**src/rtl/ctrl_hazard_unit.sv**
```systemverilog
// rtl/ctrl_hazard_unit.sv - MIPS D-stage decode, stall and forwarding control with E/M/W shadow tracking.
// Optional stall statistics counter: define CTRL_HAZ_STATS_EN.
module ctrl_hazard_unit #(
  parameter int ADDR_W    = 5,
  parameter int TNEW_W    = 2,
  parameter int ALU_TNEW  = 1,
  parameter int LOAD_TNEW = 2,
  parameter int TUSE_NONE = 3
) (
  input  logic              clk,
  input  logic              reset,
  input  logic [31:0]       Instr_D,
  input  logic              flush_E,
  output logic              stall_D,
  output logic [1:0]        fwd_rs_D,
  output logic [1:0]        fwd_rt_D,
  output logic [1:0]        fwd_rs_E,
  output logic [1:0]        fwd_rt_E,
  output logic [ADDR_W-1:0] A3_D,
  output logic [31:0]       stall_cnt
);

  localparam logic [TNEW_W-1:0] T_ALU  = TNEW_W'(ALU_TNEW);
  localparam logic [TNEW_W-1:0] T_LOAD = TNEW_W'(LOAD_TNEW);
  localparam logic [TNEW_W-1:0] T_NONE = TNEW_W'(TUSE_NONE);
  localparam logic [TNEW_W-1:0] T_ZERO = '0;
  localparam logic [TNEW_W-1:0] T_ONE  = TNEW_W'(1);
  localparam logic [TNEW_W-1:0] T_TWO  = TNEW_W'(2);

  logic [5:0]        op, funct;
  logic [ADDR_W-1:0] rs_d, rt_d, rd_d, a3_d;
  logic [TNEW_W-1:0] tuse_rs, tuse_rt, tnew_d;
  logic              unused_shamt;

  assign op    = Instr_D[31:26];
  assign funct = Instr_D[5:0];
  assign rs_d  = ADDR_W'(Instr_D[25:21]);
  assign rt_d  = ADDR_W'(Instr_D[20:16]);
  assign rd_d  = ADDR_W'(Instr_D[15:11]);
  assign unused_shamt = ^Instr_D[10:6];

  always_comb begin
    tuse_rs = T_NONE;
    tuse_rt = T_NONE;
    tnew_d  = T_ZERO;
    a3_d    = '0;
    case (op)
      6'b000000: begin
        case (funct)
          6'b100001, 6'b100011: begin
            tuse_rs = T_ONE;
            tuse_rt = T_ONE;
            tnew_d  = T_ALU;
            a3_d    = rd_d;
          end
          6'b001000: tuse_rs = T_ZERO;
          6'b001001: begin
            tuse_rs = T_ZERO;
            tnew_d  = T_ZERO;
            a3_d    = rd_d;
          end
          default: ;
        endcase
      end
      6'b001101, 6'b001000: begin
        tuse_rs = T_ONE;
        tnew_d  = T_ALU;
        a3_d    = rt_d;
      end
      6'b001111: begin
        tnew_d = T_ALU;
        a3_d   = rt_d;
      end
      6'b100011: begin
        tuse_rs = T_ONE;
        tnew_d  = T_LOAD;
        a3_d    = rt_d;
      end
      6'b101011: begin
        tuse_rs = T_ONE;
        tuse_rt = T_TWO;
      end
      6'b000100, 6'b111100: begin
        tuse_rs = T_ZERO;
        tuse_rt = T_ZERO;
      end
      6'b000011: begin
        tnew_d = T_ZERO;
        a3_d   = ADDR_W'(31);
      end
      default: ;
    endcase
  end

  logic [ADDR_W-1:0] a3_e, a3_m, a3_w, rs_e, rt_e;
  logic [TNEW_W-1:0] tnew_e, tnew_m, tnew_w;

  function automatic logic [TNEW_W-1:0] age(input logic [TNEW_W-1:0] t);
    return (t == T_ZERO) ? T_ZERO : t - T_ONE;
  endfunction

  function automatic logic hit(input logic [ADDR_W-1:0] a3, input logic [TNEW_W-1:0] tn,
                               input logic [ADDR_W-1:0] r);
    return (a3 != '0) && (a3 == r) && (tn == T_ZERO);
  endfunction

  always_ff @(posedge clk or negedge reset) begin
    if (!reset) begin
      a3_e   <= '0;
      tnew_e <= '0;
      rs_e   <= '0;
      rt_e   <= '0;
      a3_m   <= '0;
      tnew_m <= '0;
      a3_w   <= '0;
      tnew_w <= '0;
    end else begin
      if (stall_D || flush_E) begin
        a3_e   <= '0;
        tnew_e <= '0;
        rs_e   <= '0;
        rt_e   <= '0;
      end else begin
        a3_e   <= a3_d;
        tnew_e <= tnew_d;
        rs_e   <= rs_d;
        rt_e   <= rt_d;
      end
      a3_m   <= a3_e;
      tnew_m <= age(tnew_e);
      a3_w   <= a3_m;
      tnew_w <= age(tnew_m);
    end
  end

  logic haz_rs, haz_rt;

  always_comb begin
    haz_rs = (tuse_rs != T_NONE) && (rs_d != '0) &&
             (((a3_e == rs_d) && (tnew_e > tuse_rs)) || ((a3_m == rs_d) && (tnew_m > tuse_rs)));
    haz_rt = (tuse_rt != T_NONE) && (rt_d != '0) &&
             (((a3_e == rt_d) && (tnew_e > tuse_rt)) || ((a3_m == rt_d) && (tnew_m > tuse_rt)));
    stall_D = reset && (haz_rs || haz_rt);
  end

  // Decode comes straight from Instr_D, so it is masked while reset is held.
  assign A3_D = reset ? a3_d : '0;

  always_comb begin
    fwd_rs_D = 2'd0;
    fwd_rt_D = 2'd0;
    fwd_rs_E = 2'd0;
    fwd_rt_E = 2'd0;
    if (hit(a3_e, tnew_e, rs_d))      fwd_rs_D = 2'd3;
    else if (hit(a3_m, tnew_m, rs_d)) fwd_rs_D = 2'd2;
    else if (hit(a3_w, tnew_w, rs_d)) fwd_rs_D = 2'd1;
    if (hit(a3_e, tnew_e, rt_d))      fwd_rt_D = 2'd3;
    else if (hit(a3_m, tnew_m, rt_d)) fwd_rt_D = 2'd2;
    else if (hit(a3_w, tnew_w, rt_d)) fwd_rt_D = 2'd1;
    if (hit(a3_m, tnew_m, rs_e))      fwd_rs_E = 2'd2;
    else if (hit(a3_w, tnew_w, rs_e)) fwd_rs_E = 2'd1;
    if (hit(a3_m, tnew_m, rt_e))      fwd_rt_E = 2'd2;
    else if (hit(a3_w, tnew_w, rt_e)) fwd_rt_E = 2'd1;
  end

`ifdef CTRL_HAZ_STATS_EN
  logic [31:0] cnt_q;

  always_ff @(posedge clk or negedge reset) begin
    if (!reset) begin
      cnt_q <= '0;
    end else if (stall_D && (cnt_q != 32'hFFFF_FFFF)) begin
      cnt_q <= cnt_q + 32'd1;
    end
  end

  assign stall_cnt = cnt_q;
`else
  assign stall_cnt = 32'd0;
`endif

endmodule

```
**config.mk**
```make
export PLATFORM = ihp-sg13g2
export DESIGN_NAME = ctrl_hazard_unit
export DESIGN_NICKNAME = d
export VERILOG_FILES = /design/src/rtl/ctrl_hazard_unit.sv
export SDC_FILE = /design/constraint.sdc
export NUM_CORES = 1
export LEC_CHECK = 0
export ABC_AREA = 1
export BUFFER_PORTS_ARGS = -buffer_cell sg13g2_buf_2
export CAP_MARGIN = 20
export CORE_UTILIZATION = 36
export CTS_CLUSTER_DIAMETER = 100
export DETAILED_ROUTE_END_ITERATION = 10
export PLACE_DENSITY = 0.6
export SKIP_CTS_REPAIR_TIMING = 1
export SLEW_MARGIN = 20
export SYNTH_ARGS = -nofsm -noshare
export SYNTH_HDL_FRONTEND = slang
export SYNTH_SLANG_ARGS = --single-unit
```
**constraint.sdc**
```tcl
create_clock -name clk -period 1.55 [get_ports clk]
set_input_delay 0.0775 -clock clk [delete_from_list [all_inputs] [get_ports clk]]
set_output_delay 0.0775 -clock clk [all_outputs]
set_load 0.03 [all_outputs]
```
### After elaboration in Yosys (flattened, before gate mapping)

Index checks and enable logic that the tools add are counted.

* flip-flop bits (word level): 31
* input bits: 35
* output and inout port bits: 46
* word-level logic and storage cells: 112

* $add $sub $neg: 2
* order comparisons: 4
* equality and inequality tests: 24
* muxes and demuxes: 25
* reduce and logical (&&, ||, !) cells: 49

Operators by type and width (number)
* == test 5 bit: 10
* == test 6 x 4 -> 1 bit, second input constant: 5
* == test 6 bit, second input constant: 5
* logical AND 1 bit: 29
* two-way mux 5 bit: 5
* nonzero test 5 bit: 5
* two-way mux 2 bit: 10
* case mux 2 bit (3 select lines): 3
* case mux 5 bit (3 select lines): 1
* > comparator 2 bit: 4
* OR reduction 4 bit: 2
* == test 6 x 2 -> 1 bit, second input constant: 1
* == test 6 x 3 -> 1 bit, second input constant: 1
* zero test 2 bit: 3
* zero test 6 bit: 1
* OR reduction 2 bit: 3
* OR reduction 3 bit: 2
* two-way mux 1 bit: 5
* logical OR 1 bit: 4
* inequality test 2 bit, second input constant: 2
* case mux 2 bit (2 select lines): 1
* subtractor 2 x 1 -> 2 bit, second input constant: 2

### Depth between registers and ports, before layout

Gate-level depths: netlist of run 1.

* depth in word-level cells: 12
* mapped depth: 14

### Least setup slack after synthesis of run 1

OpenSTA, ideal clock, no wires.

* kind: register -> output
* start: reg a3_m[2]
* end: out fwd_rt_E[0]
* arrival: 1276 ps
* data required time: 1472 ps
* setup slack: 197 ps
* cell stages (with the launch flop): 7
* path buffers: 0
* path through: dfrbpq_1 nor4_1 nor2b_1 nor2_1 inv_1 nor4_1 nor2b_1

* cells in the longest elaborated chain, start to end: 4
* elaborated cells on any way between the ends: 5
* those cells by class: 1 x eq/ne; 1 x mux; 3 x reduce/logical

Ends and longest elaborated chain
* from (decl): RTL line 95 `logic [ADDR_W-1:0] a3_e, a3_m, a3_w, rs_e, rt_e;`
* from (signal assigned): RTL line 113 `a3_m <= '0;`
* from (signal assigned): RTL line 129 `a3_m <= a3_e;`
* == test 5 bit / nonzero test 5 bit (equally long branches): RTL line 104 `return (a3 != '0) && (a3 == r) && (tn == T_ZERO);`
* logical AND 1 bit * (2 in a row): RTL line 104
* two-way mux 2 bit *: RTL line 162 `if (hit(a3_m, tnew_m, rt_e)) fwd_rt_E = 2'd2;`
* to (decl): RTL line 18 `output logic [1:0] fwd_rt_E,`

Mark *: on every way between the ends. The rest lies on a longest branch, timed or not.

### Final worst setup path of run 1

* start: reg a3_m[0]
* end: out stall_D

* cells in the longest elaborated chain, start to end: 6
* elaborated cells on any way between the ends: 10
* those cells by class: 2 x eq/ne; 8 x reduce/logical

Ends and longest elaborated chain
* == test 5 bit (on tied branches): RTL line 140, 142
* logical AND 1 bit (on tied branches): RTL line 140, 142
* logical OR 1 bit (on tied branches): RTL line 140, 142
* logical AND 1 bit (on tied branches): RTL line 139, 141
* logical OR 1 bit *: RTL line 143 `stall_D = reset && (haz_rs || haz_rt);`
* logical AND 1 bit *: RTL line 143
* to (decl): RTL line 14 `output logic stall_D,`

Marked as above.

==> out/qor.yml, run 1 <==
status: "finished clean"
max_cap_violations: 0
fmax_mhz: 728
power.leakage_nw: 397
layout_min_cycle_time_ps: 1370
post-route-period-util_pct: 88.7
critical_path.cell_chain: "xnor2_1 -> nand3_1 -> nor3_2 -> a22oi_1 -> nor2_1 -> nand2_1 -> nand2_2 -> nand2_2 -> inv_1 -> buf_2"
vias: 1841
path_common_cell: "nand2_2"
io_pins: 81
start_kind: "flip-flop"
final_common_cell: "buf_2"
htree_levels: 3
place.gp.congestion: 0.541
hpwl_um: 6770
syn-cell-area_sq_um: 3980
crit_arrival_ps: 1300
powerDensity_nw_per_um2: 376
firstDrtPassIters: 4
ys_ff_latch: 31
rows: 27
diodes: 0
peakVddDrop_mv: 4.79
drv_fanout: 0
tns_ps: 0
clkSinkCount: 31
avgSynthCellArea_sq_um: 13.8
clk_pin_slew_ps: 40
initialDrtViolationCount: 111
drive_above_1_share_pct: 23.2
crit_type: "reg -> out"
critPathMaxStageDelay_ps: 250
antenna_found_initial: 0
grt_pass1_vias: 1965
avgViaCountPerCell: 5.22
final_cell_mix: "buf_2, nand2_1, tielo"
hold_slack_ps: 67.6
clock_latency_ps: 220
cts_tree: "done"
die_area_sq_um: 19600
cp_slowest_cell: "dfrbpq_1"
yosys-top-cells-area: "dfrbpq_1, xnor2_1, nand2_1, buf_1, nand3_1"
grt-ovfl-total: 0
fin_skew_ps: 4.30
yosysWarningCount: 1
root_buffer: "buf_4"
critPathMaxFanout: 4
required_ps: 1470
yosysTopAreaCell: "dfrbpq_1"
grt_max_degree: 9
numCtsBuffers: 9
syn_inst: 288
dieHeight_um: 140
coreArea_sq_um: 10700
routed_wl_um: 8230
tightest_slew_ps: 249
synth.distinct_cells: 27
drc: 0
start_util_pct: 37.2
ant_nets: 0
hold_violations: 0
grt_usage_pct: 6.06
fin_nets: 389
rsz0062_at_grt: "no"
yosysTopAreaCellShare_pct: 38.2
nWellTaps: 0
clock_path_buffers: 2
fp.dieW_um: 140
slew_viol_final: 0
grt_pass1_wl_um: 13100
setup_viol: 0
end_kind: "output port"
worstHoldPathType: "in -> reg"
numPortBuffers: 43
synthToLayoutAreaGrowth_pct: 16.1
slew_headroom_pct: 90.1
wl_per_cell_um: 23.3
synth-seq-area-share_pct: 38.2
[power by group]
group	internal (mW)	switching, mW
clock	0.213	0.176
sequential	1.10	0.0133
combinational	0.0836	0.145
[synth_stat cells]
cell,count
nor2_1,16
xor2_1,13
nand2_1,42
xnor2_1,31
nor2_2,1
nor4_1,7
nand2b_1,8
nor3_2,1
nand2_2,5
o21ai_1,5
buf_8,1
nor2b_2,10
nand4_1,6
a21oi_1,8
nand3b_1,1
buf_1,32
and3_1,1
inv_4,2
nand3_1,21
and2_1,5
inv_2,2
a22oi_1,3
tielo,1
nor2b_1,12
nor3_1,8
inv_1,15
dfrbpq_1,31
[area by class of cell]
type	count	area, sq um
repair buffers	57	506
clock buffers	9	131
inverters	19	118
tie cells	32	232
clock inverters	1	5.44
multi-input cells	204	2100
flip-flops and latches	31	1520
fillers	685	6060
[worst paths after layout]
check                         from         to  slack [ps]  depth (start not counted)
setup reg to reg           a3_m[0]    rs_e[4]         260                         11
hold reg to reg            a3_e[4]    a3_m[4]         250                          0
max in group asynchronous    reset    rs_e[2]         930                          3
hold / removal             flush_E    rt_e[3]          70                          4
min in group asynchronous    reset  tnew_e[1]          90                          1
setup / recovery           a3_m[0]    stall_D         180                         10
[critical path: cells and delay by family (launching register included)]
family                 cells  cell delay [ps]
buffers and inverters      2              140
flip-flops                 1              250
AND/OR/NAND/NOR            6              490
XOR/XNOR                   1              120
AO/OA/AOI/OAI              1               90
[state kept, by name (all words and copies together) (netlist names)]
signal and cells:
rt_e 5, a3_e 5, tnew_w 2, a3_m 5, a3_w 5, tnew_e 2, tnew_m 2, rs_e 5
[kinds of logic (layout without fill, tap and decap cells)]
kind of cell,count (synthesis),in the layout,synth area share (%)
AND/OR/NAND/NOR,144,144,32.4
flip-flops,31,31,38.2
XOR/XNOR,44,44,16.1
buffers and inverters,52,86,9.40
AO/OA/AOI/OAI,16,16,3.79
other,1,32,0.183
[layer usage]
layer | vias to the layer above | wire (um) | track usage, %
Metal5 | - | 0 | 0
Metal4 | 0 | 150 | 0
Metal3 | 28 | 3600 | 9.30
Metal2 | 782 | 4480 | 15.7
Metal1 | 1031 | - | -
[stage by stage]
stage | total power, mW | instances | cell area, sq um | util [%] | setup slack, ps
2_1_floorplan | 1.28 | 319 | 4200 | - | 197
3_3_place_gp | 1.34 | 341 | 4440 | 41.5 | 168
3_5_place_dp | 1.35 | 341 | 4440 | 41.5 | 140
4_1_cts | 1.74 | 351 | 4570 | 42.8 | 30.6
5_1_grt | 1.81 | 353 | 4620 | 43.2 | 26.3
6_report | 1.73 | 353 | 4620 | 43.2 | 176
Note: power is estimated with default switching activity, not from simulation.
==> run 2, diff against run 1 <==
--- a/config.mk
+++ b/config.mk
@@ -9,6 +9,7 @@
 export BUFFER_PORTS_ARGS = -buffer_cell sg13g2_buf_2
 export CAP_MARGIN = 20
 export CORE_UTILIZATION = 36
+export CTS_BUF_LIST = sg13g2_buf_8 sg13g2_buf_16
 export CTS_CLUSTER_DIAMETER = 100
 export DETAILED_ROUTE_END_ITERATION = 10
 export PLACE_DENSITY = 0.6
==> out/qor.yml, run 2 (same netlist as run 1, synthesis figures left out) <==
clkPwrFrac_pct: 32.3
clock_path_buffers: 2
tns_ps: 0
critPathMaxFanout: 5
numCtsBuffers: 9
wl_per_cell_um: 23.6
clkSinkCount: 31
final_common_cell: "buf_2"
powerDensity_nw_per_um2: 426
htree_levels: 3
layout_min_cycle_time_ps: 1380
coreArea_sq_um: 10700
grt-ovfl-total: 0
antenna_found_initial: 0
power.leakage_nw: 397
initialDrtViolationCount: 113
max_cap_violations: 0
place.gp.congestion: 0.541
status: "finished clean"
fp.dieW_um: 140
grt_pass1_vias: 1976
power_mw: 1.99
fin_nets: 387
fmax_mhz: 725
hpwl_um: 6770
nWellTaps: 0
placed_cells: 341
grt_pass1_wl_um: 13100
power.internal_mw: 1.61
root_buffer: "buf_8"
slew_viol_final: 0
io_pins: 81
fin_skew_ps: 3.04
seqPwrFrac_pct: 56.3
hold_violations: 0
routed_wl_um: 8280
numPortBuffers: 43
drive_above_1_share_pct: 22.2
grt_max_degree: 9
crit_arrival_ps: 1300
final_cell_mix: "buf_2, nand2_1, tielo"
ant_nets: 0
required_ps: 1470
clk_pin_slew_ps: 20
diodes: 0
worstHoldPathType: "in -> reg"
utilization_pct: 43.7
crit_type: "reg -> out"
firstDrtPassIters: 4
vias: 1850
start_kind: "flip-flop"
drv_fanout: 0
p_comb_share_pct: 11.4
synthToLayoutAreaGrowth_pct: 17.4
die_area_sq_um: 19600
setup_viol: 0
clock_latency_ps: 170
hold_slack_ps: 118
dieHeight_um: 140
peakVddDrop_mv: 5.52
post-route-period-util_pct: 89.0
p_switching_uw: 373
start_util_pct: 37.2
drc: 0
switching_share_pct: 18.8
grt_usage_pct: 6.09
end_kind: "output port"
rows: 27
tightest_slew_ps: 249
rsz0062_at_grt: "no"
slew_headroom_pct: 90.1
finalNonFillerCells: 351
avgViaCountPerCell: 5.27
cts_tree: "done"
[run 2: final timing paths]
kind	start	endpoint	slack, ps	cells after the start
worst max-delay path	a3_e[3]	stall_D	170	12
max in group asynchronous	reset	rs_e[2]	880	3
worst min register to register	a3_e[4]	a3_m[4]	250	0
min in group asynchronous	reset	tnew_e[1]	140	1
worst max register to register	a3_e[3]	rs_e[4]	210	13
worst min-delay path	flush_E	rt_e[3]	120	4
[run 2: area by class of cell]
class                      instances  area [sq um]
timing repair buffer              55           492
tie                               32           232
fill                             676          6010
sequential                        31          1520
clock inverter                     1          5.44
multi-input combinational        204          2090
inverter                          19           118
clock buffer                       9           212
[run 2: power groups by stage]
stage | clock network [mW] | registers (mW) | logic [mW]
floorplan | 0 | 1.12 | 0.159
global placement | 0 | 1.13 | 0.217
detailed placement | 0 | 1.13 | 0.221
CTS | 0.652 | 1.12 | 0.222
global route | 0.692 | 1.12 | 0.248
finish | 0.643 | 1.12 | 0.226
[run 2: routing by layer]
metal | up-vias | GRT usage, % | routed length, um
Metal1 | 1027 | - | -
Metal3 | 18 | 9.37 | 3620
Metal2 | 805 | 15.8 | 4570
Metal5 | - | 0 | 0
Metal4 | 0 | 0 | 83
[run 2: critical path, stage by stage (launching register included)]
cell	delay [ps]
dfrbpq_1	220
xnor2_1	110
nand2_1	60
nor2b_1	170
nand3_1	120
nand2_1	60
nand2_1	50
nand3_1	50
nand2_2	50
nand2_2	40
nand2_2	50
inv_1	30
buf_2	110
[run 2: through the flow]
step | instance area, sq um | worst slack (ps)
after floorplan | 4200 | 197
after global placement | 4440 | 168
after detailed placement | 4440 | 140
after CTS | 4650 | 91.5
after global routing | 4670 | 20.4
final | 4670 | 170
==> run 3, diff against run 2 <==
--- a/config.mk
+++ b/config.mk
@@ -5,7 +5,6 @@
 export SDC_FILE = /design/constraint.sdc
 export NUM_CORES = 1
 export LEC_CHECK = 0
-export ABC_AREA = 1
 export BUFFER_PORTS_ARGS = -buffer_cell sg13g2_buf_2
 export CAP_MARGIN = 20
 export CORE_UTILIZATION = 36
==> out/qor.yml, run 3 <==
post-route-period-util_pct: 92.0
utilization_pct: 44.5
fp.dieW_um: 140
hold_violations: 0
die_area_sq_um: 19600
tns_ps: 0
clkSinkCount: 31
critical_path.cell_chain: "xor2_1 -> nor3_1 -> nand3_1 -> a21o_1 -> nand3_1 -> a221oi_1 -> buf_2 -> buf_8 -> and2_1"
min_path_cells: 2
clock_latency_ps: 170
fin_skew_ps: 1.33
hold_path_end: "rs_e[2]"
crit_type: "reg -> reg"
nWellTaps: 0
final_common_cell: "buf_2"
numCtsBuffers: 9
cp_slowest_cell: "nor3_1"
firstDrtPassIters: 4
synthToLayoutAreaGrowth_pct: 19.6
critPathMaxFanout: 8
power.leakage_nw: 390
fin_ws_ps: 123
start_kind: "flip-flop"
syn_inst: 274
clock_path_buffers: 2
critPathMaxStageDelay_ps: 250
worstHoldPathType: "in -> reg"
vias: 1860
rsz0062_at_grt: "no"
yosys-top-cells-area: "dfrbpq_1, xor2_1, xnor2_1, buf_1, and2_1"
end_kind: "flip-flop"
ys_top_cells_by_count: "buf_1, dfrbpq_1, xor2_1"
grt_usage_pct: 6.07
drc: 0
avgSynthCellArea_sq_um: 14.5
status: "finished clean"
dieHeight_um: 140
hpwl_um: 7140
required_ps: 1610
synth.distinct_cells: 28
diodes: 0
initialDrtViolationCount: 106
tightest_slew_ps: 335
start_util_pct: 37.2
layout_min_cycle_time_ps: 1430
power_mw: 2.00
setup_viol: 0
reg2reg_depth: 9
yosysWarningCount: 1
avgViaCountPerCell: 5.36
synth_most_common_cell: "buf_1"
yosysTopAreaCellShare_pct: 38.2
peakVddDrop_mv: 4.23
synth_ff_type: "dfrbpq_1"
coreArea_sq_um: 10700
yosysTopAreaCell: "dfrbpq_1"
max_cap_violations: 0
htree_levels: 3
rr_endpoint: "rs_e[3]"
cts_tree: "done"
antenna_found_initial: 0
slew_headroom_pct: 86.7
rows: 27
ant_nets: 0
wl_per_cell_um: 24.5
timing.rr.start: "a3_m[2]"
path_common_cell: "nand3_1"
grt_pass1_vias: 2027
drive_above_1_share_pct: 19.0
min_from: "Instr_D[23]"
synth-seq-area-share_pct: 38.2
fmax_mhz: 701
routed_wl_um: 8510
final_cell_mix: "buf_2, tielo, xor2_1"
fin_nets: 383
ff2ff_setup_slack_ps: 120
io_pins: 81
clk_pin_slew_ps: 20
numPortBuffers: 43
ys_ff_latch: 31
grt_pass1_wl_um: 13200
pre_cts_ws_ps: 52.0
grt-ovfl-total: 0
slew_viol_final: 0
syn-cell-area_sq_um: 3980
drv_fanout: 0
root_buffer: "buf_8"
grt_max_degree: 9
crit_arrival_ps: 1480
powerDensity_nw_per_um2: 420
place.gp.congestion: 0.547
-- run 3: changes by cell type after synthesis, sizes merged, moves of 5 or more --
cell and change:
or2 +5, xnor2 -7, nand3 -10, nor2b -20
and2 +18, nor4 +6, o21ai +9, xor2 +14
nand2 -39, nand2b -6, nor3 +5
-- run 3: final cells by class --
type / count / area (sq um)
Clock buffer: 9 / 212
Clock inverter: 1 / 5.44
Fill cell: 673 / 5930
Inverter: 17 / 92.5
Multi-Input combinational cell: 190 / 2100
Sequential cell: 31 / 1530
Tie cell: 32 / 232
Timing Repair Buffer: 67 / 584
-- run 3: cells by family after synthesis --
logic type,synth area share [%]
simple gates,24.9
compound gates,8.62
xor+xnor,18.6
buf+inv,9.49
other cells,0.183
flops,38.2
-- run 3: critical path, delay by kind of cell, from the launching register on --
family                    cells  cell delay, ps
buffers and inverters         2             200
and+or+nand+nor               4             520
DFF                           1             210
xor gates and xnor gates      1             120
AOI/OAI and AO/OA             2             260
-- run 3: per-stage QoR --
step | instance area, sq um | std cells | hold WS (ps)
after detailed placement | 4490 | 336 | 258
after floorplan | 4200 | 305 | 164
after global placement | 4490 | 336 | 261
final | 4750 | 347 | 112
after global routing | 4750 | 347 | 108
after CTS | 4710 | 346 | 107
-- run 3: worst max-delay path by stage --
stage | startpoint | to | slack, ps | depth (start not counted)
after global routing | a3_m[1] | stall_D | 3 | 9
final | a3_m[2] | rs_e[3] | 120 | 9
after floorplan | a3_m[1] | fwd_rs_E[0] | 170 | 4
after detailed placement | a3_m[4] | rt_e[1] | 50 | 9
after global placement | a3_m[3] | rt_e[3] | 110 | 9
after CTS | a3_m[3] | stall_D | 6 | 9
-- run 3: layer usage --
metal   GRT usage, %  routed length [um]  share of wire [%]
Metal2          16.2                4890                 58
Metal4             0                 158                1.9
Metal5             0                   0                  0
Metal3          8.97                3450                 41
-- run 3: power breakdown --
| part | total [mW] | internal [mW] | switching (mW) |
|---|---|---|---|
| Clock | 0.645 | 0.426 | 0.218 |
| Sequential | 1.12 | 1.11 | 0.0126 |
| Combinational | 0.232 | 0.0830 | 0.149 |
| Total | 2.00 | 1.62 | 0.380 |
